File: src/rtl/mem_port_arbiter.sv
// -----------------------------------------------------------------------------
// mem_port_arbiter
//
// Shares one single-ported unified memory between the instruction-fetch port
// and the data-memory port of the pipeline. In IDLE the arbiter grants one
// requester at each rising edge. Data has priority because its access belongs
// to the older instruction. The granted command is registered onto mem_* and
// held stable until mem_ack. mem_ack returns the FSM to IDLE, captures
// mem_rdata for the owning port, and pulses that port's valid flag for one
// cycle.
//
// Optional feature (macro ARB_STARVE_GUARD_EN):
//   Counts consecutive data grants made while fetch is waiting. Once the count
//   reaches STARVE_MAX with both requests pending, the next IDLE arbitration
//   goes to fetch. With the macro undefined, data priority is strict.
//
// Ports:
//   clk, rst           clock (rising edge), asynchronous active-high reset
//   if_req/if_addr     fetch request level and fetch address (PC)
//   if_rdata/if_valid  fetched instruction and its one-cycle completion pulse
//   if_stall           fetch port waiting (combinational)
//   dm_req/dm_we       data request level; 1 = store, 0 = load
//   dm_addr/dm_wdata   data address and store data
//   dm_wsel            store width code, passed through unchanged
//   dm_rdata/dm_valid  load data and its one-cycle completion pulse
//   dm_stall           data port waiting (combinational)
//   mem_req            memory transaction active
//   mem_we/mem_addr/mem_wdata/mem_wsel  registered memory command
//   mem_ack/mem_rdata  one-cycle completion and read data from memory
// -----------------------------------------------------------------------------
module mem_port_arbiter #(
  parameter int unsigned DATA_WIDTH = 32,
  parameter int unsigned ADDR_WIDTH = 32,
  parameter int unsigned STARVE_MAX = 4
) (
  input  logic                  clk,
  input  logic                  rst,
  input  logic                  if_req,
  input  logic [ADDR_WIDTH-1:0] if_addr,
  output logic [DATA_WIDTH-1:0] if_rdata,
  output logic                  if_valid,
  output logic                  if_stall,
  input  logic                  dm_req,
  input  logic                  dm_we,
  input  logic [ADDR_WIDTH-1:0] dm_addr,
  input  logic [DATA_WIDTH-1:0] dm_wdata,
  input  logic [1:0]            dm_wsel,
  output logic [DATA_WIDTH-1:0] dm_rdata,
  output logic                  dm_valid,
  output logic                  dm_stall,
  output logic                  mem_req,
  output logic                  mem_we,
  output logic [ADDR_WIDTH-1:0] mem_addr,
  output logic [DATA_WIDTH-1:0] mem_wdata,
  output logic [1:0]            mem_wsel,
  input  logic                  mem_ack,
  input  logic [DATA_WIDTH-1:0] mem_rdata
);

  typedef enum logic [1:0] {
    ST_IDLE    = 2'd0,
    ST_BUSY_IF = 2'd1,
    ST_BUSY_DM = 2'd2
  } state_e;

  state_e                state_q;
  logic                  mem_req_q;
  logic                  mem_we_q;
  logic [ADDR_WIDTH-1:0] mem_addr_q;
  logic [DATA_WIDTH-1:0] mem_wdata_q;
  logic [1:0]            mem_wsel_q;
  logic [DATA_WIDTH-1:0] if_rdata_q;
  logic [DATA_WIDTH-1:0] dm_rdata_q;
  logic                  if_valid_q;
  logic                  dm_valid_q;

  logic grant_dm_d;
  logic grant_if_d;
  logic starve_hit;

`ifdef ARB_STARVE_GUARD_EN
  logic [3:0] starve_cnt_q;
  logic [3:0] starve_cnt_d;

  assign starve_hit = (starve_cnt_q >= 4'(STARVE_MAX));

  // Only data grants that overtake a waiting fetch count toward starvation.
  always_comb begin
    starve_cnt_d = starve_cnt_q;
    if (grant_if_d) begin
      starve_cnt_d = '0;
    end else if (grant_dm_d) begin
      if (if_req) begin
        starve_cnt_d = (starve_cnt_q == 4'hF) ? starve_cnt_q : starve_cnt_q + 4'd1;
      end else begin
        starve_cnt_d = '0;
      end
    end
  end

  always_ff @(posedge clk or posedge rst) begin
    if (rst) begin
      starve_cnt_q <= '0;
    end else begin
      starve_cnt_q <= starve_cnt_d;
    end
  end
`else
  logic unused_starve_max;
  assign unused_starve_max = ^STARVE_MAX;
  assign starve_hit        = 1'b0;
`endif

  // Arbitration is evaluated only in IDLE. In-flight transactions ignore requests.
  always_comb begin
    grant_dm_d = 1'b0;
    grant_if_d = 1'b0;
    if (state_q == ST_IDLE) begin
      if (dm_req && !(starve_hit && if_req)) begin
        grant_dm_d = 1'b1;
      end else if (if_req) begin
        grant_if_d = 1'b1;
      end
    end
  end

  always_ff @(posedge clk or posedge rst) begin
    if (rst) begin
      state_q     <= ST_IDLE;
      mem_req_q   <= 1'b0;
      mem_we_q    <= 1'b0;
      mem_addr_q  <= '0;
      mem_wdata_q <= '0;
      mem_wsel_q  <= '0;
      if_rdata_q  <= '0;
      dm_rdata_q  <= '0;
      if_valid_q  <= 1'b0;
      dm_valid_q  <= 1'b0;
    end else begin
      if_valid_q <= 1'b0;
      dm_valid_q <= 1'b0;
      case (state_q)
        ST_IDLE: begin
          if (grant_dm_d) begin
            state_q     <= ST_BUSY_DM;
            mem_req_q   <= 1'b1;
            mem_we_q    <= dm_we;
            mem_addr_q  <= dm_addr;
            mem_wdata_q <= dm_wdata;
            mem_wsel_q  <= dm_wsel;
          end else if (grant_if_d) begin
            state_q    <= ST_BUSY_IF;
            mem_req_q  <= 1'b1;
            mem_we_q   <= 1'b0;
            mem_addr_q <= if_addr;
            mem_wsel_q <= 2'd0;
          end
        end
        ST_BUSY_IF: begin
          if (mem_ack) begin
            state_q    <= ST_IDLE;
            mem_req_q  <= 1'b0;
            if_rdata_q <= mem_rdata;
            if_valid_q <= 1'b1;
          end
        end
        ST_BUSY_DM: begin
          // Stores complete the same way. dm_rdata takes whatever the memory returned.
          if (mem_ack) begin
            state_q    <= ST_IDLE;
            mem_req_q  <= 1'b0;
            dm_rdata_q <= mem_rdata;
            dm_valid_q <= 1'b1;
          end
        end
        default: begin
          state_q   <= ST_IDLE;
          mem_req_q <= 1'b0;
        end
      endcase
    end
  end

  assign mem_req   = mem_req_q;
  assign mem_we    = mem_we_q;
  assign mem_addr  = mem_addr_q;
  assign mem_wdata = mem_wdata_q;
  assign mem_wsel  = mem_wsel_q;
  assign if_rdata  = if_rdata_q;
  assign dm_rdata  = dm_rdata_q;
  assign if_valid  = if_valid_q;
  assign dm_valid  = dm_valid_q;

  // The valid cycle releases the stall, so the hazard unit can advance that cycle.
  assign if_stall = if_req & ~if_valid_q;
  assign dm_stall = dm_req & ~dm_valid_q;

endmodule
File: config.mk
export PLATFORM = asap7
export DESIGN_NAME = mem_port_arbiter
export DESIGN_NICKNAME = d
export VERILOG_FILES = /design/src/rtl/mem_port_arbiter.sv
export SDC_FILE = /design/constraint.sdc
export NUM_CORES = 1
export LEC_CHECK = 0
export BUFFER_PORTS_ARGS = -buffer_cell BUFx4_ASAP7_75t_R
export CELL_PAD_IN_SITES_DETAIL_PLACEMENT = 0
export CELL_PAD_IN_SITES_GLOBAL_PLACEMENT = 1
export CORE_MARGIN = 1.5
export CORE_UTILIZATION = 43
export CORNER = TC
export DETAILED_ROUTE_END_ITERATION = 6
export PLACE_DENSITY_LB_ADDON = 0.1
export SYNTH_ARGS = -nofsm -noshare
export SYNTH_HDL_FRONTEND = slang
export SYNTH_SLANG_ARGS = --single-unit
File: constraint.sdc
# times in ps, capacitances in fF
create_clock -name clk -period 1110 [get_ports clk]
set_input_delay 0 -clock clk [delete_from_list [all_inputs] [get_ports clk]]
set_output_delay 0 -clock clk [all_outputs]
set_load 5 [all_outputs]
File: asap7_excerpts/config.mk
# Excerpt of asap7/config.mk
# A value set with ?= is a default, which the design's own settings replace.
export DONT_USE_CELLS          = *x1p*_ASAP7* *xp*_ASAP7*
export DONT_USE_CELLS          += SDF* ICG*
export IO_PLACER_H             ?= M4
export IO_PLACER_V             ?= M5
export PLACE_DENSITY ?= 0.60
export MIN_ROUTING_LAYER       ?= M2
export MIN_CLK_ROUTING_LAYER   ?= M4
export MAX_ROUTING_LAYER       ?= M7
File: asap7_excerpts/tech.lef
# Excerpt of asap7/lef/asap7_tech_1x_201209.lef
LAYER M1
  TYPE ROUTING ;
  DIRECTION VERTICAL ;
  PITCH 0.036 ;
  WIDTH 0.018 ;
END M1
LAYER M2
  TYPE ROUTING ;
  DIRECTION HORIZONTAL ;
  WIDTH 0.018 ;
  PITCH 0.045 0.036 ;
END M2
LAYER M3
  TYPE ROUTING ;
  DIRECTION VERTICAL ;
  PITCH 0.036 ;
  WIDTH 0.018 ;
END M3
LAYER M4
  TYPE ROUTING ;
  DIRECTION HORIZONTAL ;
  PITCH 0.048 ;
  WIDTH 0.024 ;
END M4
LAYER M5
  TYPE ROUTING ;
  DIRECTION VERTICAL ;
  PITCH 0.048 ;
  WIDTH 0.024 ;
END M5
LAYER M6
  TYPE ROUTING ;
  DIRECTION HORIZONTAL ;
  PITCH 0.064 ;
  WIDTH 0.032 ;
END M6
LAYER M7
  TYPE ROUTING ;
  DIRECTION VERTICAL ;
  PITCH 0.064 ;
  WIDTH 0.032 ;
  TYPE ROUTING ;
  DIRECTION VERTICAL ;
END M7
# Excerpt of asap7/lef/asap7sc7p5t_28_R_1x_220121a.lef
SITE asap7sc7p5t
  CLASS CORE ;
  SIZE 0.054 BY 0.270 ;
END asap7sc7p5t
File: asap7_excerpts/setRC.tcl
# Excerpt of asap7/setRC.tcl
# Resistance in kohm and capacitance in fF, per um of wire. Final timing uses extracted values instead.
set_layer_rc -layer M2 -resistance 4.62311E-02 -capacitance 1.84542E-01
set_layer_rc -layer M3 -resistance 3.63251E-02 -capacitance 1.53955E-01
set_layer_rc -layer M4 -resistance 2.03083E-02 -capacitance 1.89434E-01
set_layer_rc -layer M5 -resistance 1.93005E-02 -capacitance 1.71593E-01
set_layer_rc -layer M6 -resistance 1.18619E-02 -capacitance 1.76146E-01
set_layer_rc -layer M7 -resistance 1.25311E-02 -capacitance 1.47030E-01
set_wire_rc -signal -resistance 3.23151E-02 -capacitance 1.73323E-01
set_wire_rc -clock -resistance 5.13971E-02 -capacitance 1.44549E-01
File: asap7_excerpts/cells.lib
/* An excerpt, not the whole library; the values are those that the flow read. It holds, for a
   selection of cell families, the type with the most total area after synthesis of the first run.
   It also covers part of the worst setup path after synthesis of the first run. Some of that path's
   arcs have their delay table, with only the index points near the path's slews and loads. Further
   tables are examples, with their first few index points only. All files have the units and
   conditions of the first. Other cells, attributes and tables are omitted. */
/* asap7/lib/NLDM/asap7sc7p5t_AO_RVT_TT_nldm_211120.lib.gz */
library (asap7sc7p5t_AO_RVT_TT_nldm_211120) {
  delay_model : table_lookup;
  capacitive_load_unit (1,ff);
  leakage_power_unit : "1pW";
  time_unit : "1ps";
  voltage_unit : "1V";
  input_threshold_pct_fall : 50;
  input_threshold_pct_rise : 50;
  nom_temperature : 25;
  nom_voltage : 0.7;
  output_threshold_pct_fall : 50;
  output_threshold_pct_rise : 50;
  slew_lower_threshold_pct_fall : 10;
  slew_lower_threshold_pct_rise : 10;
  slew_upper_threshold_pct_fall : 90;
  slew_upper_threshold_pct_rise : 90;
  operating_conditions (PVT_0P7V_25C) {
    process : 1;
    temperature : 25;
    voltage : 0.7;
  }
  lu_table_template (delay_template_7x7_x1) {
    variable_1 : input_net_transition;
    variable_2 : total_output_net_capacitance;
  }
  cell (AOI21x1_ASAP7_75t_R) {
    area : 0.11664;
    leakage_power () {
      value : 126.959;
    }
    pin (Y) {
      direction : output;
      function : "(!A1 * !B) + (!A2 * !B)";
      timing () {
        related_pin : "A2";
        timing_sense : negative_unate;
        timing_type : combinational;
        cell_rise (delay_template_7x7_x1) {
          index_1 ("5, 10, 20");
          index_2 ("0.36, 0.72");
          values ( \
            "8.81627, 10.2534", \
            "10.205, 11.6247", \
            "12.4691, 14.1163" \
          );
        }
      }
    }
    pin (A1) {
      direction : input;
      capacitance : 1.11252;
    }
    pin (A2) {
      direction : input;
      capacitance : 0.963289;
    }
    pin (B) {
      direction : input;
      capacitance : 1.13437;
    }
  }
}
/* asap7/lib/NLDM/asap7sc7p5t_INVBUF_RVT_TT_nldm_220122.lib.gz */
library (asap7sc7p5t_INVBUF_RVT_TT_nldm_211120) {
  lu_table_template (delay_template_7x7_x1) {
    variable_1 : input_net_transition;
    variable_2 : total_output_net_capacitance;
  }
  power_lut_template (power_template_7x7_x1) {
    variable_1 : input_transition_time;
    variable_2 : total_output_net_capacitance;
  }
  cell (BUFx12f_ASAP7_75t_R) {
    area : 0.26244;
    pin (Y) {
      direction : output;
      function : "A";
      timing () {
        related_pin : "A";
        timing_sense : positive_unate;
        timing_type : combinational;
        cell_fall (delay_template_7x7_x1) {
          index_1 ("10, 20");
          index_2 ("5.76, 11.52");
          values ( \
            "18.1214, 20.4883", \
            "21.6225, 23.9807" \
          );
        }
      }
    }
    pin (A) {
      direction : input;
      capacitance : 2.34288;
    }
  }
  cell (BUFx3_ASAP7_75t_R) {
    area : 0.08748;
    pin (Y) {
      direction : output;
      function : "A";
      timing () {
        related_pin : "A";
        timing_sense : positive_unate;
        timing_type : combinational;
        cell_fall (delay_template_7x7_x1) {
          index_1 ("20, 40");
          index_2 ("5.76, 11.52");
          values ( \
            "27.9728, 34.4761", \
            "34.4179, 41.1153" \
          );
        }
      }
    }
    pin (A) {
      direction : input;
      capacitance : 0.62959;
    }
  }
  cell (BUFx6f_ASAP7_75t_R) {
    area : 0.1458;
    pin (Y) {
      direction : output;
      function : "A";
      timing () {
        related_pin : "A";
        timing_sense : positive_unate;
        timing_type : combinational;
        cell_fall (delay_template_7x7_x1) {
          index_1 ("5, 10, 20, 40");
          index_2 ("2.88, 5.76, 11.52, 23.04");
          values ( \
            "15.8558, 18.1043, 21.8641, 28.5753", \
            "17.6858, 19.9362, 23.7036, 30.4251", \
            "21.2604, 23.4789, 27.2467, 33.9522", \
            "27.2737, 29.6023, 33.501, 40.2615" \
          );
        }
      }
    }
    pin (A) {
      direction : input;
      capacitance : 1.20287;
    }
  }
  cell (INVx1_ASAP7_75t_R) {
    area : 0.04374;
    leakage_power () {
      value : 51.1588;
    }
    pin (Y) {
      direction : output;
      function : "!A";
      internal_power () {
        related_pin : "A";
        rise_power (power_template_7x7_x1) {
          index_1 ("5, 10, 20");
          index_2 ("0.72, 1.44");
          values ( \
            "0.121576, 0.124757", \
            "0.116237, 0.119238", \
            "0.114365, 0.116262" \
          );
        }
      }
    }
    pin (A) {
      direction : input;
      capacitance : 0.619928;
    }
  }
}
/* asap7/lib/NLDM/asap7sc7p5t_SEQ_RVT_TT_nldm_220123.lib */
library (asap7sc7p5t_SEQ_RVT_TT_nldm_220123) {
  lu_table_template (delay_template_7x7) {
    variable_1 : input_net_transition;
    variable_2 : total_output_net_capacitance;
  }
  power_lut_template (passive_power_template_7x1) {
    variable_1 : input_transition_time;
  }
  cell (DFFASRHQNx1_ASAP7_75t_R) {
    area : 0.37908;
    leakage_power () {
      value : 288.555;
    }
    pin (QN) {
      direction : output;
      function : "IQN";
      timing () {
        related_pin : "CLK";
        timing_sense : non_unate;
        timing_type : rising_edge;
        cell_fall (delay_template_7x7) {
          index_1 ("5, 10");
          index_2 ("1.44, 2.88, 5.76");
          values ( \
            "58.133, 67.2161, 80.6453", \
            "59.8579, 68.9454, 82.3745" \
          );
        }
      }
    }
    pin (CLK) {
      direction : input;
      capacitance : 0.462899;
      internal_power () {
        when : "(!D * !RESETN * !SETN * !QN)";
        rise_power (passive_power_template_7x1) {
          index_1 ("5, 10");
          values ( \
            "0.267014, 0.264108" \
          );
        }
      }
    }
    pin (D) {
      direction : input;
      capacitance : 0.561679;
    }
    pin (RESETN) {
      direction : input;
      capacitance : 0.73979;
    }
    pin (SETN) {
      direction : input;
      capacitance : 1.07945;
    }
    ff (IQN,IQNN) {
      clear : "!SETN";
      clocked_on : "CLK";
      next_state : "!D";
      preset : "!RESETN";
    }
  }
}
/* asap7/lib/NLDM/asap7sc7p5t_SIMPLE_RVT_TT_nldm_211120.lib.gz */
library (asap7sc7p5t_SIMPLE_RVT_TT_nldm_211120) {
  lu_table_template (delay_template_7x7_x1) {
    variable_1 : input_net_transition;
    variable_2 : total_output_net_capacitance;
  }
  cell (OR3x1_ASAP7_75t_R) {
    area : 0.08748;
    pin (Y) {
      direction : output;
      function : "(A) + (B) + (C)";
      timing () {
        related_pin : "B";
        timing_sense : positive_unate;
        timing_type : combinational;
        cell_fall (delay_template_7x7_x1) {
          index_1 ("20, 40");
          index_2 ("0.72, 1.44");
          values ( \
            "30.9661, 34.5532", \
            "35.4464, 39.0772" \
          );
        }
      }
    }
    pin (A) {
      direction : input;
      capacitance : 0.591509;
    }
    pin (B) {
      direction : input;
      capacitance : 0.553062;
    }
    pin (C) {
      direction : input;
      capacitance : 0.553348;
    }
  }
}
# Yosys cells after proc, flatten, opt, wreduce, memory -nomap -nowiden
# Cells that the tools add are included.
[word_totals]
regBits = 136
latch_bits = 0
ram_bits = 0
rom_bits = 0
output_inout_bits = 136
mem_count = 0
[op_classes]
addsub = 0
multipliers = 0
div = 0
magnitude_cmp = 0
eq_ne = 4
n_shift = 0
n_mux = 22
n_bitwise = 4
n_reduce_logical = 8
[ops]
columns = ["operator", "count"]
rows = [
  ["$mux 32", 2],
  ["$mux 1", 13],
  ["$mux 2", 5],
  ["$reduce_and 2->1", 5],
  ["$pmux 2 s2", 1],
  ["$ne 3x3->1 const B", 1],
  ["$and 1x1->1", 2],
  ["$eq 2x1->1 const B", 1],
  ["$eq 2x2->1 const B", 1],
  ["$logic_not 2->1", 1],
  ["$ne 2x1->1 const B", 1],
  ["$not 1->1", 2],
  ["$pmux 1 s2", 1],
  ["$reduce_bool 2->1", 1],
  ["$reduce_or 2->1", 1],
]

# Longest topological paths before layout
# Gate-level depths: netlist of the first run.
[logic_depth]
ltp_word = 6
mapped_depth = 5
ltp_nobuf = 3

# Least setup slack after synthesis of the first run
# OpenSTA, ideal clock, no wires.
[synth_path]
kind = "register -> register"
from = "reg state_q[0]"
to = "reg if_rdata_q[10], in the netlist if_rdata[10]"
arrival_time_ps = 187.0
required_ps = 1086.5
path_slack_ps = 899.4
stages_incl_launch_ff = 6
synth_period_minus_slack_ps = 210.6
path_cell_list = "DFFASRHQNx1 -> BUFx3 -> OR3x1 -> BUFx6f -> BUFx12f -> AOI21x1"
[synth_between]
elab_chain_cells = 2
[synth_rtl]
columns = ["element", "line_no", "rtl"]
rows = [
  ["from (decl)", "66", "state_e state_q;"],
  ["from (signal assigned)", "129", "state_q <= ST_IDLE;"],
  ["from (signal assigned)", "145", "state_q <= ST_BUSY_DM;"],
  ["from (signal assigned)", "152", "state_q <= ST_BUSY_IF;"],
  ["$eq 2x1->1", "142", "case (state_q)"],
  ["$reduce_and 2->1 (no line)", "-", ""],
  ["to (signal assigned)", "163", "if_rdata_q <= mem_rdata;"],
  ["to (decl)", "72", "logic [DATA_WIDTH-1:0] if_rdata_q;"],
]
# No other way between the ends.
# A chain may end at the register's enable or synchronous reset.

# Worst setup path in the final report of the first run
[layout_path]
from = "reg state_q[0]"
to = "reg dm_rdata_q[21], in the netlist dm_rdata[21]"
[layout_between]
elab_chain_cells = 2
[layout_rtl]
columns = ["element", "line_no", "rtl"]
rows = [
  ["$eq 2x2->1", "142", ""],
  ["$reduce_and 2->1 (no line)", "-", ""],
  ["to (signal assigned)", "172", "dm_rdata_q <= mem_rdata;"],
  ["to (decl)", "73", "logic [DATA_WIDTH-1:0] dm_rdata_q;"],
]
# No other way between the ends.

# Cells and area after synthesis of the first run, for the excerpt's cell types
[synth_cell_usage]
columns = ["cell_type", "count", "total_area_um2"]
rows = [
  ["DFFASRHQNx1", 136, 51.555],
  ["INVx1", 172, 7.523],
  ["AOI21x1", 64, 7.465],
  ["BUFx12f", 5, 1.312],
  ["BUFx6f", 9, 1.312],
  ["BUFx3", 8, 0.700],
  ["OR3x1", 2, 0.175],
  ["types not in the excerpt (18)", 271, 26.317],
  ["total", 667, 96.359],
]

# Worst setup path after synthesis of the first run, arc by arc
# OpenSTA, ideal clock, no wires.
[synth_launch]
kind = "register -> register"
launch_clk_at_ps = 0.0
[synth_arcs]
columns = ["cell_type", "arc", "edge_in_out", "input_slew_ps", "fanout", "load_fF", "arc_delay_ps"]
rows = [
  ["DFFASRHQNx1", "CLK -> QN", "rise -> fall", 0.0, 3, 2.24, 61.4],
  ["BUFx3", "A -> Y", "fall -> fall", 33.5, 10, 7.39, 34.2],
  ["OR3x1", "B -> Y", "fall -> fall", 21.5, 1, 1.20, 33.7],
  ["BUFx6f", "A -> Y", "fall -> fall", 15.7, 6, 9.91, 24.7],
  ["BUFx12f", "A -> Y", "fall -> fall", 16.0, 10, 9.62, 21.8],
  ["AOI21x1", "A2 -> Y", "fall -> rise", 11.1, 1, 0.56, 11.3],
]
[synth_path_end]
arrival_time_ps = 187.0
required_ps = 1086.5
path_slack_ps = 899.4

==> impl_results.md, run 1 <==
- Sink Count: 136
- Final Hold Fails: 0
- CP Data Required Time: 1170 ps
- Maximum VDD drop: 1900 uV
- Slew HR: 17.1%
- Clk slew on worst S/H paths: 17 ps
- Netlist cell types: 25
- Post-DP HPWL: 1.82 mm
- H-tree levels: 4
- LEAKAGE: 120 nW
- Vias per cell: 6.07
- Slew of the pin with the lowest slew margin: 265 ps
- Total GRT Usage: 10.1%
- Final instance count without filler cells: 1482
- Top FF cell, synth: DFFASRHQNx1
- First-pass GRT wire length: 4.18 mm
- Crit path DAT: 521 ps
- Worst path slowest cell: INVx1
- CP max FO: 39
- Register area share after synthesis: 53.5%
- Gpl congestion: 0.542
- CP Class: reg2reg
- Slowest stage delay, CP: 123 ps
- DR iter-0 viols: 184
- Inst Count DP: 1135
- Post-CTS Setup Bufs: 0
- Mean Syn Cell Area: 0.144 sq um
- Worst-skew pair later-pin latency: 82 ps
- Detailed Route WL: 2.83 mm
- Pre-antenna DRT Iters: 5
- Die area: 323 sq um
- CORE AREA: 217 sq um
- Cts hold-fix bufs: 235
- Die Wd: 18.0 um
- Via count: 8993
- GR Overflow Total: 0
- Starting Density: 44.3%
- Number of port buffers: 271
- Area growth syn-to-layout: 61.7%
- Die Height: 18.0 um
- Outcome: completed
- Register bit total from synthesis: 136
- Pin count of the biggest net entering global routing: 73
- Number of buffers created by CTS: 17
- Antenna fix cells: 0
- Post-detailed-route DRC marker count: 0
- Final setup fails: 0
- Setup_tns: 0 ps
- Max_cap viols: 0
- Fmax: 2.17 GHz
- Yosys warns: 1
- Layout Nets: 1498
- Final Max Tran Viols: 0
- Crit path cell chain: BUFx3 > INVx1 > OR3x1 > BUFx3 > AOI21x1
- Synth Instances: 667
- Power Dens Cells: 5970 nW/um^2
- Wire per inst: 1.91 um
- CTS tree: done
- Filler instances: 1120
- FFs w/ async S/R, synth: 100%
- Worst Setup Start Kind: register
- Tmin final: 461 ps
- CP Capture Type: register
- Worst Skew: 4.46 ps
- Number of core rows: 54
- Unrepaired setup endpoints after global routing: false
- Hold WC Path Type: in2reg
- Vias in the first global route: 8130
- CP dominant cell by count: BUFx3
- Synth Cell Area: 96.4 sq um
- Final Util: 71.7%
- Clk buf depth: 2
- Fin crit share: 41.5%
- Ports: 272
- Number of routed nets with antenna violations: 0
- Share of layout cells above drive strength 1: 51.5%
- Clock Tree Root: BUFx4
cell families after synthesis:
group | Yosys count | synth area share (%)
and+or+nand+nor | 105 | 10.8
buffers and inverters | 225 | 13.7
DFF | 136 | 53.5
AOI/OAI and AO/OA | 199 | 21.8
other | 1 | 0.0454
adders and majority gates | 1 | 0.136
path summary, 6_finish.rpt:
path | startpoint | end | slack, ps | depth (start not counted)
max | state_q[0]$_DFFE_PP0P_ | dm_rdata[21]$_DFFE_PP0P_ | 649 | 5
min | mem_rdata[23] | dm_rdata[23]$_DFFE_PP0P_ | 3 | 6
max reg2reg | state_q[0]$_DFFE_PP0P_ | dm_rdata[21]$_DFFE_PP0P_ | 649 | 5
min reg2reg | if_rdata[12]$_DFFE_PP0P_ | if_rdata[12]$_DFFE_PP0P_ | 57 | 1
max in group asynchronous | rst | if_rdata[1]$_DFFE_PP0P_ | 1002 | 6
min in group asynchronous | rst | mem_wdata[10]$_DFFE_PP0P_ | 6 | 6
sequential cells by signal, indices dropped and copies added, names as in the netlist:
signal / count
mem_addr: 32
mem_req: 1
mem_wdata: 32
mem_we: 1
mem_wsel: 2
if_valid: 1
if_rdata: 32
dm_rdata: 32
state_q: 2
dm_valid: 1
worst max-delay path: cells and delay by family (launching register included):
family,cells,cell delay (ps)
buffers and inverters,3,237
AOI/OAI and AO/OA,1,23
and+or+nand+nor,1,88
DFF,1,54
cell usage after synthesis (2+ instances only):
master / n / share of area (%)
OA21x2: 33 / 3.5
OA211x2: 33 / 4.0
AND2x2: 2 / 0.18
AO21x2: 10 / 1.1
AOI21x1: 64 / 7.7
BUFx4f: 3 / 0.36
BUFx12f: 5 / 1.4
OR3x1: 2 / 0.18
INVx1: 172 / 7.8
BUFx2: 27 / 2.0
AO32x1: 3 / 0.36
BUFx6f: 9 / 1.4
NAND2x1: 33 / 3.0
BUFx3: 8 / 0.73
DFFASRHQNx1: 136 / 54
AO21x1: 54 / 4.9
OAI21x1: 2 / 0.24
AND4x1: 64 / 6.8
area by class of cell:
cell class              count  area [sq um]  area share [%]
multi-input cells         305          31.5            20.2
repair buffers            593          51.3            32.9
flip-flops and latches    136          51.6            33.1
clock buffers              20          3.82            2.45
inverters                 173          7.64            4.90
clock inverters            11         0.889           0.571
tie cells                 136          5.95            3.82
well taps                 108          3.15            2.02
cells in the final DEF (no fill, tap or decap), types with 2 or more instances in the layout:
cell         count
OA211x2         33
INVx1          171
NAND2x1         33
BUFx8            2
BUFx10          17
AO21x2          10
INVx4            3
BUFx4          272
OR3x1            2
AO21x1          54
AOI21x1         64
DFFASRHQNx1    136
AND4x1          64
AO32x1           3
BUFx2          316
BUFx3            6
INVx3            8
AND2x2           2
OAI21x1          2
OA21x2          33
TIEHIx1        136
INVx5            2
per-stage QoR:
step / area [sq um] / hold WS [ps] / setup slack (ps) / total power [mW]
3_3_place_gp: 128 / 34.6 / 676 / 0.756
4_1_cts: 150 / -27.3 / 669 / 0.926
5_1_grt: 156 / 0.594 / 642 / 0.960
2_1_floorplan: 102 / 10.7 / 743 / 0.599
3_5_place_dp: 128 / 34.8 / 669 / 0.758
6_report: 156 / 3.19 / 649 / 0.930
metal layers:
| layer | share of wire (%) | GRT usage [%] | vias up | routed length, um |
|---|---|---|---|---|
| M1 | - | - | 3410 | - |
| M2 | 35 | 22.1 | 4803 | 1000 |
| M3 | 49 | 20.0 | 597 | 1380 |
| M4 | 9.7 | 3.69 | 183 | 274 |
| M5 | 6.1 | 3.60 | 0 | 173 |
| M6 | 0 | 0 | 0 | 0 |
| M7 | 0 | 0 | - | 0 |
report_power, final:
part	switching (mW)	internal [mW]	total, mW
Sequential	0.0473	0.256	0.304
Clock	0.0594	0.0747	0.134
Combinational	0.265	0.228	0.493
(Power assumes the default switching activity.)
==> run 2: changes to the inputs <==
--- a/config.mk
+++ b/config.mk
@@ -5,11 +5,12 @@
 export SDC_FILE = /design/constraint.sdc
 export NUM_CORES = 1
 export LEC_CHECK = 0
+export ABC_AREA = 1
 export BUFFER_PORTS_ARGS = -buffer_cell BUFx4_ASAP7_75t_R
 export CELL_PAD_IN_SITES_DETAIL_PLACEMENT = 0
 export CELL_PAD_IN_SITES_GLOBAL_PLACEMENT = 1
 export CORE_MARGIN = 1.5
-export CORE_UTILIZATION = 43
+export CORE_UTILIZATION = 36
 export CORNER = TC
 export DETAILED_ROUTE_END_ITERATION = 6
 export PLACE_DENSITY_LB_ADDON = 0.1
==> constraint.sdc (replaced) <==
# times in ps, capacitances in fF
create_clock -name clk -period 421 [get_ports clk]
set_input_delay 0 -clock clk [delete_from_list [all_inputs] [get_ports clk]]
set_output_delay 0 -clock clk [all_outputs]
set_load 5 [all_outputs]
==> run 2 against run 1 <==
Net effect:
- the run now ends with negative hold slack unresolved
- combinational power increased to 3.3 times the previous value
- first-iteration DRC count decreased by 39%
- synthesized area about the same
- critical path type unchanged
- sequential power increased to 2.6 times the previous value
- clock power increased to 2.8 times the previous value
- clock skew increased by 0.85 ps
- cell count increased by 16%
- count of clock-buffer cells in the layout decreased by 1
- critical path depth increased by 2
- sequential cell count unchanged
- register-to-register slack got worse by 570 ps
- die area increased by 16%
==> impl_results.md, run 2 <==
- Post-cts resize count: 0
- CP Class: reg2reg (unchanged)
- Number of routed nets with antenna violations: 0 (unchanged)
- Buf/Inv on CP: 3 (unchanged)
- Yosys warns: 1 (unchanged)
- Hold WC Path Type: in2reg (unchanged)
- Worst reg2reg endpoint: mem_wdata[12]$_DFFE_PP0P_ (was dm_rdata[21]$_DFFE_PP0P_)
- Worst-skew pair later-pin latency: 84 ps (was 82 ps)
- Die Wd: 19.4 um (was 18.0 um)
- CP Capture Type: register (unchanged)
- H-tree levels: 4 (unchanged)
- Final Max Tran Viols: 0 (unchanged)
- Post-detailed-route DRC marker count: 0 (unchanged)
- Setup_tns: 0 ps (unchanged)
- Pre-antenna DRT Iters: 4 (was 5)
- WHS: -37.3 ps (was 3.19 ps)
- CP max FO: 42 (was 39)
- Gpl congestion: 0.534 (was 0.542)
- Synth Instances: 656 (was 667)
- Die area: 375 sq um (was 323 sq um)
- Starting Density: 36.5% (was 44.3%)
- Commonest non-fill, non-tap cells in the layout: BUFx2, BUFx4, OAI21x1 (was BUFx2, BUFx4, INVx1)
- Top delay family on crit path: simple AND/OR/NAND/NOR gates (was buffers and inverters)
- Inst Count DP: 1154 (was 1135)
- Final setup fails: 0 (unchanged)
- Most common cell in the synthesized netlist: OAI21x1 (was INVx1)
- CP dominant cell by count: BUFx2 (was BUFx3)
- Critical Path Stages: 7 (was 5)
- Total GRT Usage: 8.43% (was 10.1%)
- Mean Syn Cell Area: 0.147 sq um (was 0.144 sq um)
- Sink Count: 136 (unchanged)
- LEAKAGE: 137 nW (was 120 nW)
- Netlist cell types: 15 (was 25)
- Ports: 272 (unchanged)
- Die Height: 19.4 um (was 18.0 um)
- CP Data Required Time: 498 ps (was 1170 ps)
- Filler instances: 1456 (was 1120)
- Fin crit share: 80.2% (was 41.5%)
- Worst path slowest cell: DFFASRHQNx1 (was INVx1)
- R2r startpoint: state_q[1]$_DFFE_PP0P_ (was state_q[0]$_DFFE_PP0P_)
- Worst Skew: 5.31 ps (was 4.46 ps)
- CP startpoint: state_q[1]$_DFFE_PP0P_ (was state_q[0]$_DFFE_PP0P_)
- Top FF cell, synth: DFFASRHQNx1 (unchanged)
- Most frequent cells after synthesis: OAI21x1, INVx1, DFFASRHQNx1 (was INVx1, DFFASRHQNx1, AND4x1, AOI21x1, AO21x1)
- Number of port buffers: 271 (unchanged)
- Failing checks: negative hold slack
- Top-area cell type share of the netlist area: 53.5% (about the same)
- CTS tree: done (unchanged)
- Tmin final: 338 ps (was 461 ps)
- Maximum VDD drop: 8520 uV (was 1900 uV)
- Share of layout cells above drive strength 1: 53.2% (was 51.5%)
- Number of core rows: 60 (was 54)
- Pin count of the biggest net entering global routing: 74 (was 73)
- Cts hold-fix bufs: 240 (was 235)
- Post-DP HPWL: 1.81 mm (was 1.82 mm)
- Reg2Reg Depth: 7 (was 5)
- Worst Setup Start Kind: register (unchanged)
- Register bit total from synthesis: 136 (unchanged)
- Fmax: 2.96 GHz (was 2.17 GHz)
- DR iter-0 viols: 113 (was 184)
- Final Hold Fails: 18 (was 0)
- Slowest stage delay, CP: 83 ps (was 123 ps)
- Slew of the pin with the lowest slew margin: 189 ps (was 265 ps)
- Commonest non-fill, non-tap cell in the layout: BUFx2 (unchanged)
- Yosys top cell by area: DFFASRHQNx1 (unchanged)
- Detailed Route WL: 2.84 mm (was 2.83 mm)
- Sequential cell area: 51.6 sq um (unchanged)
- Layout Nets: 1715 (was 1498)
- Final instance count without filler cells: 1712 (was 1482)
- Slew HR: 40.8% (was 17.1%)
- CORE AREA: 264 sq um (was 217 sq um)
- Clk buf depth: 2 (unchanged)
- Unrepaired setup endpoints after global routing: false (unchanged)
- Vias per cell: 5.48 (was 6.07)
- Via count: 9383 (was 8993)
- Antenna fix cells: 0 (unchanged)
- Clock Tree Root: BUFx4 (unchanged)
- GR Overflow Total: 0 (unchanged)
- Cells taking the most area after synthesis: DFFASRHQNx1, OAI21x1, NAND2x1 (was DFFASRHQNx1, INVx1, AOI21x1)
- Crit path cell chain: NAND2x2 > NOR2x2 > BUFx10 > NAND2x1 > BUFx2 > OAI21x1 > BUFx2 (was BUFx3 > INVx1 > OR3x1 > BUFx3 > AOI21x1)
- Clk slew on worst S/H paths: 16 ps (was 17 ps)
- Vias in the first global route: 7761 (was 8130)
- Area growth syn-to-layout: 82.6% (was 61.7%)
- Reg2Reg Setup Slack: 83 ps (was 649 ps)
- Max_cap viols: 0 (unchanged)
- Number of buffers created by CTS: 17 (unchanged)
- Register area share after synthesis: 53.5% (about the same)
- Outcome: finished with violations (was completed)
- Crit path DAT: 414 ps (was 521 ps)
- Post-CTS Setup Bufs: 0 (unchanged)
- End of the critical path: mem_wdata[12]$_DFFE_PP0P_ (was dm_rdata[21]$_DFFE_PP0P_)
- Wire per inst: 1.66 um (was 1.91 um)
- Power Dens Cells: 15800 nW/um^2 (was 5970 nW/um^2)
- FFs w/ async S/R, synth: 100% (unchanged)
- Multi-input logic area: 35.6 sq um (was 31.5 sq um)
- Synth Cell Area: 96.3 sq um (was 96.4 sq um)
- First-pass GRT wire length: 3.99 mm (was 4.18 mm)
==> run 2: cell count changes after synthesis, sizes merged, moves of 34 or more <==
cell | before | now
OAI21 | 2 | 192
NAND2 | 33 | 99
AND4 | 64 | 0
AOI21 | 64 | 0
AO21 | 64 | 3
NOR2 | 1 | 35
==> run 2: cell families (layout without fill, tap and decap cells) <==
| family | count (synthesis) | count (layout) | share of synthesized area, % |
|---|---|---|---|
| compound gates | 198 | 198 | 24.0 |
| fa+ha+maj | 1 | 1 | 0.136 |
| other cells | 1 | 136 | 0.0454 |
| simple gates | 140 | 140 | 12.9 |
| flops | 136 | 136 | 53.5 |
| buf+inv | 180 | 981 | 9.44 |
==> run 2: worst min path at each step <==
stage                           start                  endpoint  cells after the start
after floorplan                 dm_we        mem_we$_DFFE_PP0P_                      2
after global placement          dm_we        mem_we$_DFFE_PP0P_                      3
after detailed placement        dm_we        mem_we$_DFFE_PP0P_                      3
after CTS                 if_addr[28]  mem_addr[28]$_DFFE_PP0P_                      3
after global routing       dm_addr[1]   mem_addr[1]$_DFFE_PP0P_                      4
final                     dm_addr[27]  mem_addr[27]$_DFFE_PP0P_                      4
==> run 2: worst min-delay path, delay by kind of cell <==
family / cells / cell delay [ps]
buffers and inverters: 2 / 39
AO/OA/AOI/OAI: 2 / 22
==> run 2: power breakdown <==
| part | total, mW | switching [mW] | internal, mW |
|---|---|---|---|
| combinational | 1.62 | 0.879 | 0.738 |
| clock | 0.376 | 0.179 | 0.197 |
| sequential | 0.778 | 0.128 | 0.649 |
| total | 2.77 | 1.19 | 1.58 |
==> run 2: metrics by stage <==
step	cell area [sq um]	total power [mW]	utilization [%]	hold slack, ps	setup slack, ps
floorplan	102	1.66	-	2.72	53.9
global placement	132	2.10	49.9	29.2	128
global route	176	2.88	66.6	-41.3	71.5
CTS	155	2.63	58.7	-57.8	95.4
finish	176	2.77	66.6	-37.3	83.5
detailed placement	132	2.10	49.9	29.5	125
==> run 2: area by class of cell <==
class / instances / share of cell area [%]
Inverter: 143 / 3.59
Clock inverter: 13 / 1.12
Tie cell: 136 / 3.38
Multi-Input combinational cell: 339 / 20.3
Clock buffer: 19 / 2.07
Timing Repair Buffer: 806 / 38.3
Tap cell: 120 / 1.99
Sequential cell: 136 / 29.3
==> run 2: layer usage <==
metal  track usage [%]  routed length, um  part of all wire (%)  vias up
M1                   -                  -                     -     3713
M2                17.9                973                    34     4949
M3                15.0               1360                    48      557
M4                4.81                326                    11      164
M5                4.28                181                   6.4        0
M6                   0                  0                     0        0
M7                   0                  0                     0        -
==> run 3: changes to the inputs <==
--- a/config.mk
+++ b/config.mk
@@ -5,7 +5,7 @@
 export SDC_FILE = /design/constraint.sdc
 export NUM_CORES = 1
 export LEC_CHECK = 0
-export ABC_AREA = 1
+export ABC_AREA = 0
 export BUFFER_PORTS_ARGS = -buffer_cell BUFx4_ASAP7_75t_R
 export CELL_PAD_IN_SITES_DETAIL_PLACEMENT = 0
 export CELL_PAD_IN_SITES_GLOBAL_PLACEMENT = 1
==> constraint.sdc (replaced) <==
# times in ps, capacitances in fF
create_clock -name clk -period 290 [get_ports clk]
set_input_delay 0 -clock clk [delete_from_list [all_inputs] [get_ports clk]]
set_output_delay 0 -clock clk [all_outputs]
set_load 5 [all_outputs]
==> run 3 against run 2 <==
Net effect:
- the run now ends clean
- clock power rose by 41%
- sequential share of layout area increased by 3.1 points
- via count shrank 4.2%
- worst hold slack improved by 39 ps
- critical path type unchanged
==> impl_results.md, run 3 (synthesis results as in run 1) <==
- H-tree levels: 4 (unchanged)
- Final Hold Fails: 0 (was 18)
- Die area: 375 sq um (about the same)
- Routed M3 length: 1.40 mm (was 1.36 mm)
- Number of buffers created by CTS: 17 (unchanged)
- Worst Slack Setup Final: 0.628 ps (was 83.5 ps)
- Fin crit share: 99.8% (was 80.2%)
- Outcome: completed (was finished with violations)
- Top delay family on crit path: buffers and inverters (was simple AND/OR/NAND/NOR gates)
- Buf/Inv on CP: 3 (unchanged)
- Worst Skew: 4.97 ps (was 5.31 ps)
- Final Max Tran Viols: 0 (unchanged)
- Gpl congestion: 0.528 (was 0.534)
- LEAKAGE: 123 nW (was 137 nW)
- Tmin final: 289 ps (was 338 ps)
- Routed M4 length: 265 um (was 326 um)
- Worst-skew pair later-pin latency: 83 ps (was 84 ps)
- Detailed Route WL: 2.92 mm (was 2.84 mm)
- Post-DP HPWL: 1.95 mm (was 1.81 mm)
- Clk slew on worst S/H paths: 15 ps (was 16 ps)
- Antenna fix cells: 0 (unchanged)
- CP startpoint: state_q[1]$_DFFE_PP0P_ (unchanged)
- Slew of the pin with the lowest slew margin: 254 ps (was 189 ps)
- GR Overflow Total: 0 (unchanged)
- Vias in the first global route: 8074 (was 7761)
- Vias per cell: 5.91 (was 5.48)
- R2r startpoint: state_q[1]$_DFFE_PP0P_ (unchanged)
- Top sig layer: M5 (unchanged)
- Ports: 272 (unchanged)
- Critical hold path startpoint: mem_rdata[31] (was dm_addr[27])
- Crit path DAT: 352 ps (was 414 ps)
- CP Data Required Time: 353 ps (was 498 ps)
- Number of routed nets with antenna violations: 0 (unchanged)
- Worst Setup Start Kind: register (unchanged)
- Share of layout cells above drive strength 1: 52.6% (was 53.2%)
- Post-CTS Setup Bufs: 0 (unchanged)
- Worst path slowest cell: DFFASRHQNx1 (unchanged)
- Fmax: 3.46 GHz (was 2.96 GHz)
- Pre-antenna DRT Iters: 5 (was 4)
- Filler instances: 1521 (was 1456)
- Post-detailed-route DRC marker count: 0 (unchanged)
- Area growth syn-to-layout: 65.0% (was 82.6%)
- Slowest stage delay, CP: 72 ps (was 83 ps)
- Crit path cell chain: BUFx4f > NAND3x2 > BUFx10 > NAND2x1 > OA21x2 > BUFx2 (was NAND2x2 > NOR2x2 > BUFx10 > NAND2x1 > BUFx2 > OAI21x1 > BUFx2)
- Clock Tree Root: BUFx4 (unchanged)
- Unrepaired setup endpoints after global routing: false (unchanged)
- Layout Nets: 1526 (was 1715)
- Wire per inst: 1.92 um (was 1.66 um)
- CP Class: reg2reg (unchanged)
- Slew HR: 20.6% (was 40.8%)
- WL M2: 1.06 mm (was 973 um)
- Place WS: 41.1 ps (was 125 ps)
- Commonest non-fill, non-tap cells in the layout: BUFx2, BUFx4, INVx1 (was BUFx2, BUFx4, OAI21x1)
- Total GRT Usage: 9.08% (was 8.43%)
- Sink Count: 136 (unchanged)
- Die Wd: 19.4 um (about the same)
- Final setup fails: 0 (unchanged)
- Die Height: 19.4 um (about the same)
- Commonest non-fill, non-tap cell in the layout: BUFx2 (unchanged)
- CP Capture Type: register (unchanged)
- Max_cap viols: 0 (unchanged)
- Starting Density: 36.5% (about the same)
- First-pass GRT wire length: 4.28 mm (was 3.99 mm)
- Clk buf depth: 2 (unchanged)
- Setup_tns: 0 ps (unchanged)
- Number of core rows: 60 (unchanged)
- Number of port buffers: 271 (unchanged)
- CORE AREA: 264 sq um (unchanged)
- DR iter-0 viols: 212 (was 113)
- CP max FO: 64 (was 42)
- Via count: 8989 (was 9383)
- Hold WC Path Type: in2reg (unchanged)
- Maximum VDD drop: 9490 uV (was 8520 uV)
- CTS tree: done (unchanged)
- Pin count of the biggest net entering global routing: 67 (was 74)
- WHS: 2.08 ps (was -37.3 ps)
- Power Dens Cells: 22600 nW/um^2 (was 15800 nW/um^2)
## run 3: cell type report
cell class / instances / area, sq um / share of cell area, %
clock inverter: 10 / 0.860 / 0.541
sequential: 136 / 51.6 / 32.4
clock buffer: 21 / 3.97 / 2.49
inverter: 173 / 7.64 / 4.80
timing repair buffer: 621 / 53.9 / 33.9
tie: 136 / 5.95 / 3.74
tap: 120 / 3.50 / 2.20
multi-input combinational: 305 / 31.6 / 19.9
## run 3: final timing paths
kind / endpoint / slack, ps / cells past startpoint
setup / recovery: mem_wdata[16]$_DFFE_PP0P_ / 0.6 / 6
hold / removal: if_rdata[31]$_DFFE_PP0P_ / 2 / 6
setup reg to reg: mem_wdata[16]$_DFFE_PP0P_ / 0.6 / 6
hold reg to reg: mem_req$_DFFE_PP0P_ / 57 / 1
max in group asynchronous: dm_rdata[7]$_DFFE_PP0P_ / 170 / 6
min in group asynchronous: dm_rdata[27]$_DFFE_PP0P_ / 5 / 6
## run 3: metal layers
| metal | up-vias | track usage (%) |
|---|---|---|
| M5 | 0 | 3.68 |
| M4 | 178 | 3.18 |
| M3 | 519 | 17.3 |
| M7 | - | 0 |
| M2 | 4827 | 20.7 |
| M6 | 0 | 0 |
| M1 | 3465 | - |
## run 3: repair_timing
item	4_1_cts	5_1_grt
gates resized for setup	0	3
setup endpoints to repair	0	24
hold endpoints to repair	186	65
hold buffers	240	90
## run 3: per-stage QoR
stage                     utilization [%]  power [mW]  std cells  instance area, sq um
after floorplan                         -        2.29        802                   102
after global placement               49.2        2.92       1161                   130
after detailed placement             49.2        2.92       1161                   130
after CTS                            57.6        3.58       1432                   152
after global routing                 60.2        3.71       1522                   159
final                                60.2        3.60       1522                   159
## run 3: tightest hold or removal path: cells and delay by family
family          cells  cell delay (ps)
buf+inv             4               59
compound gates      1                8
simple gates        1               15
## run 3: where the power goes
group	switching, mW	leakage [nW]	total [mW]	internal [mW]
logic	1.01	91.1	1.90	0.889
registers	0.187	25.2	1.17	0.981
clock network	0.235	6.81	0.529	0.294
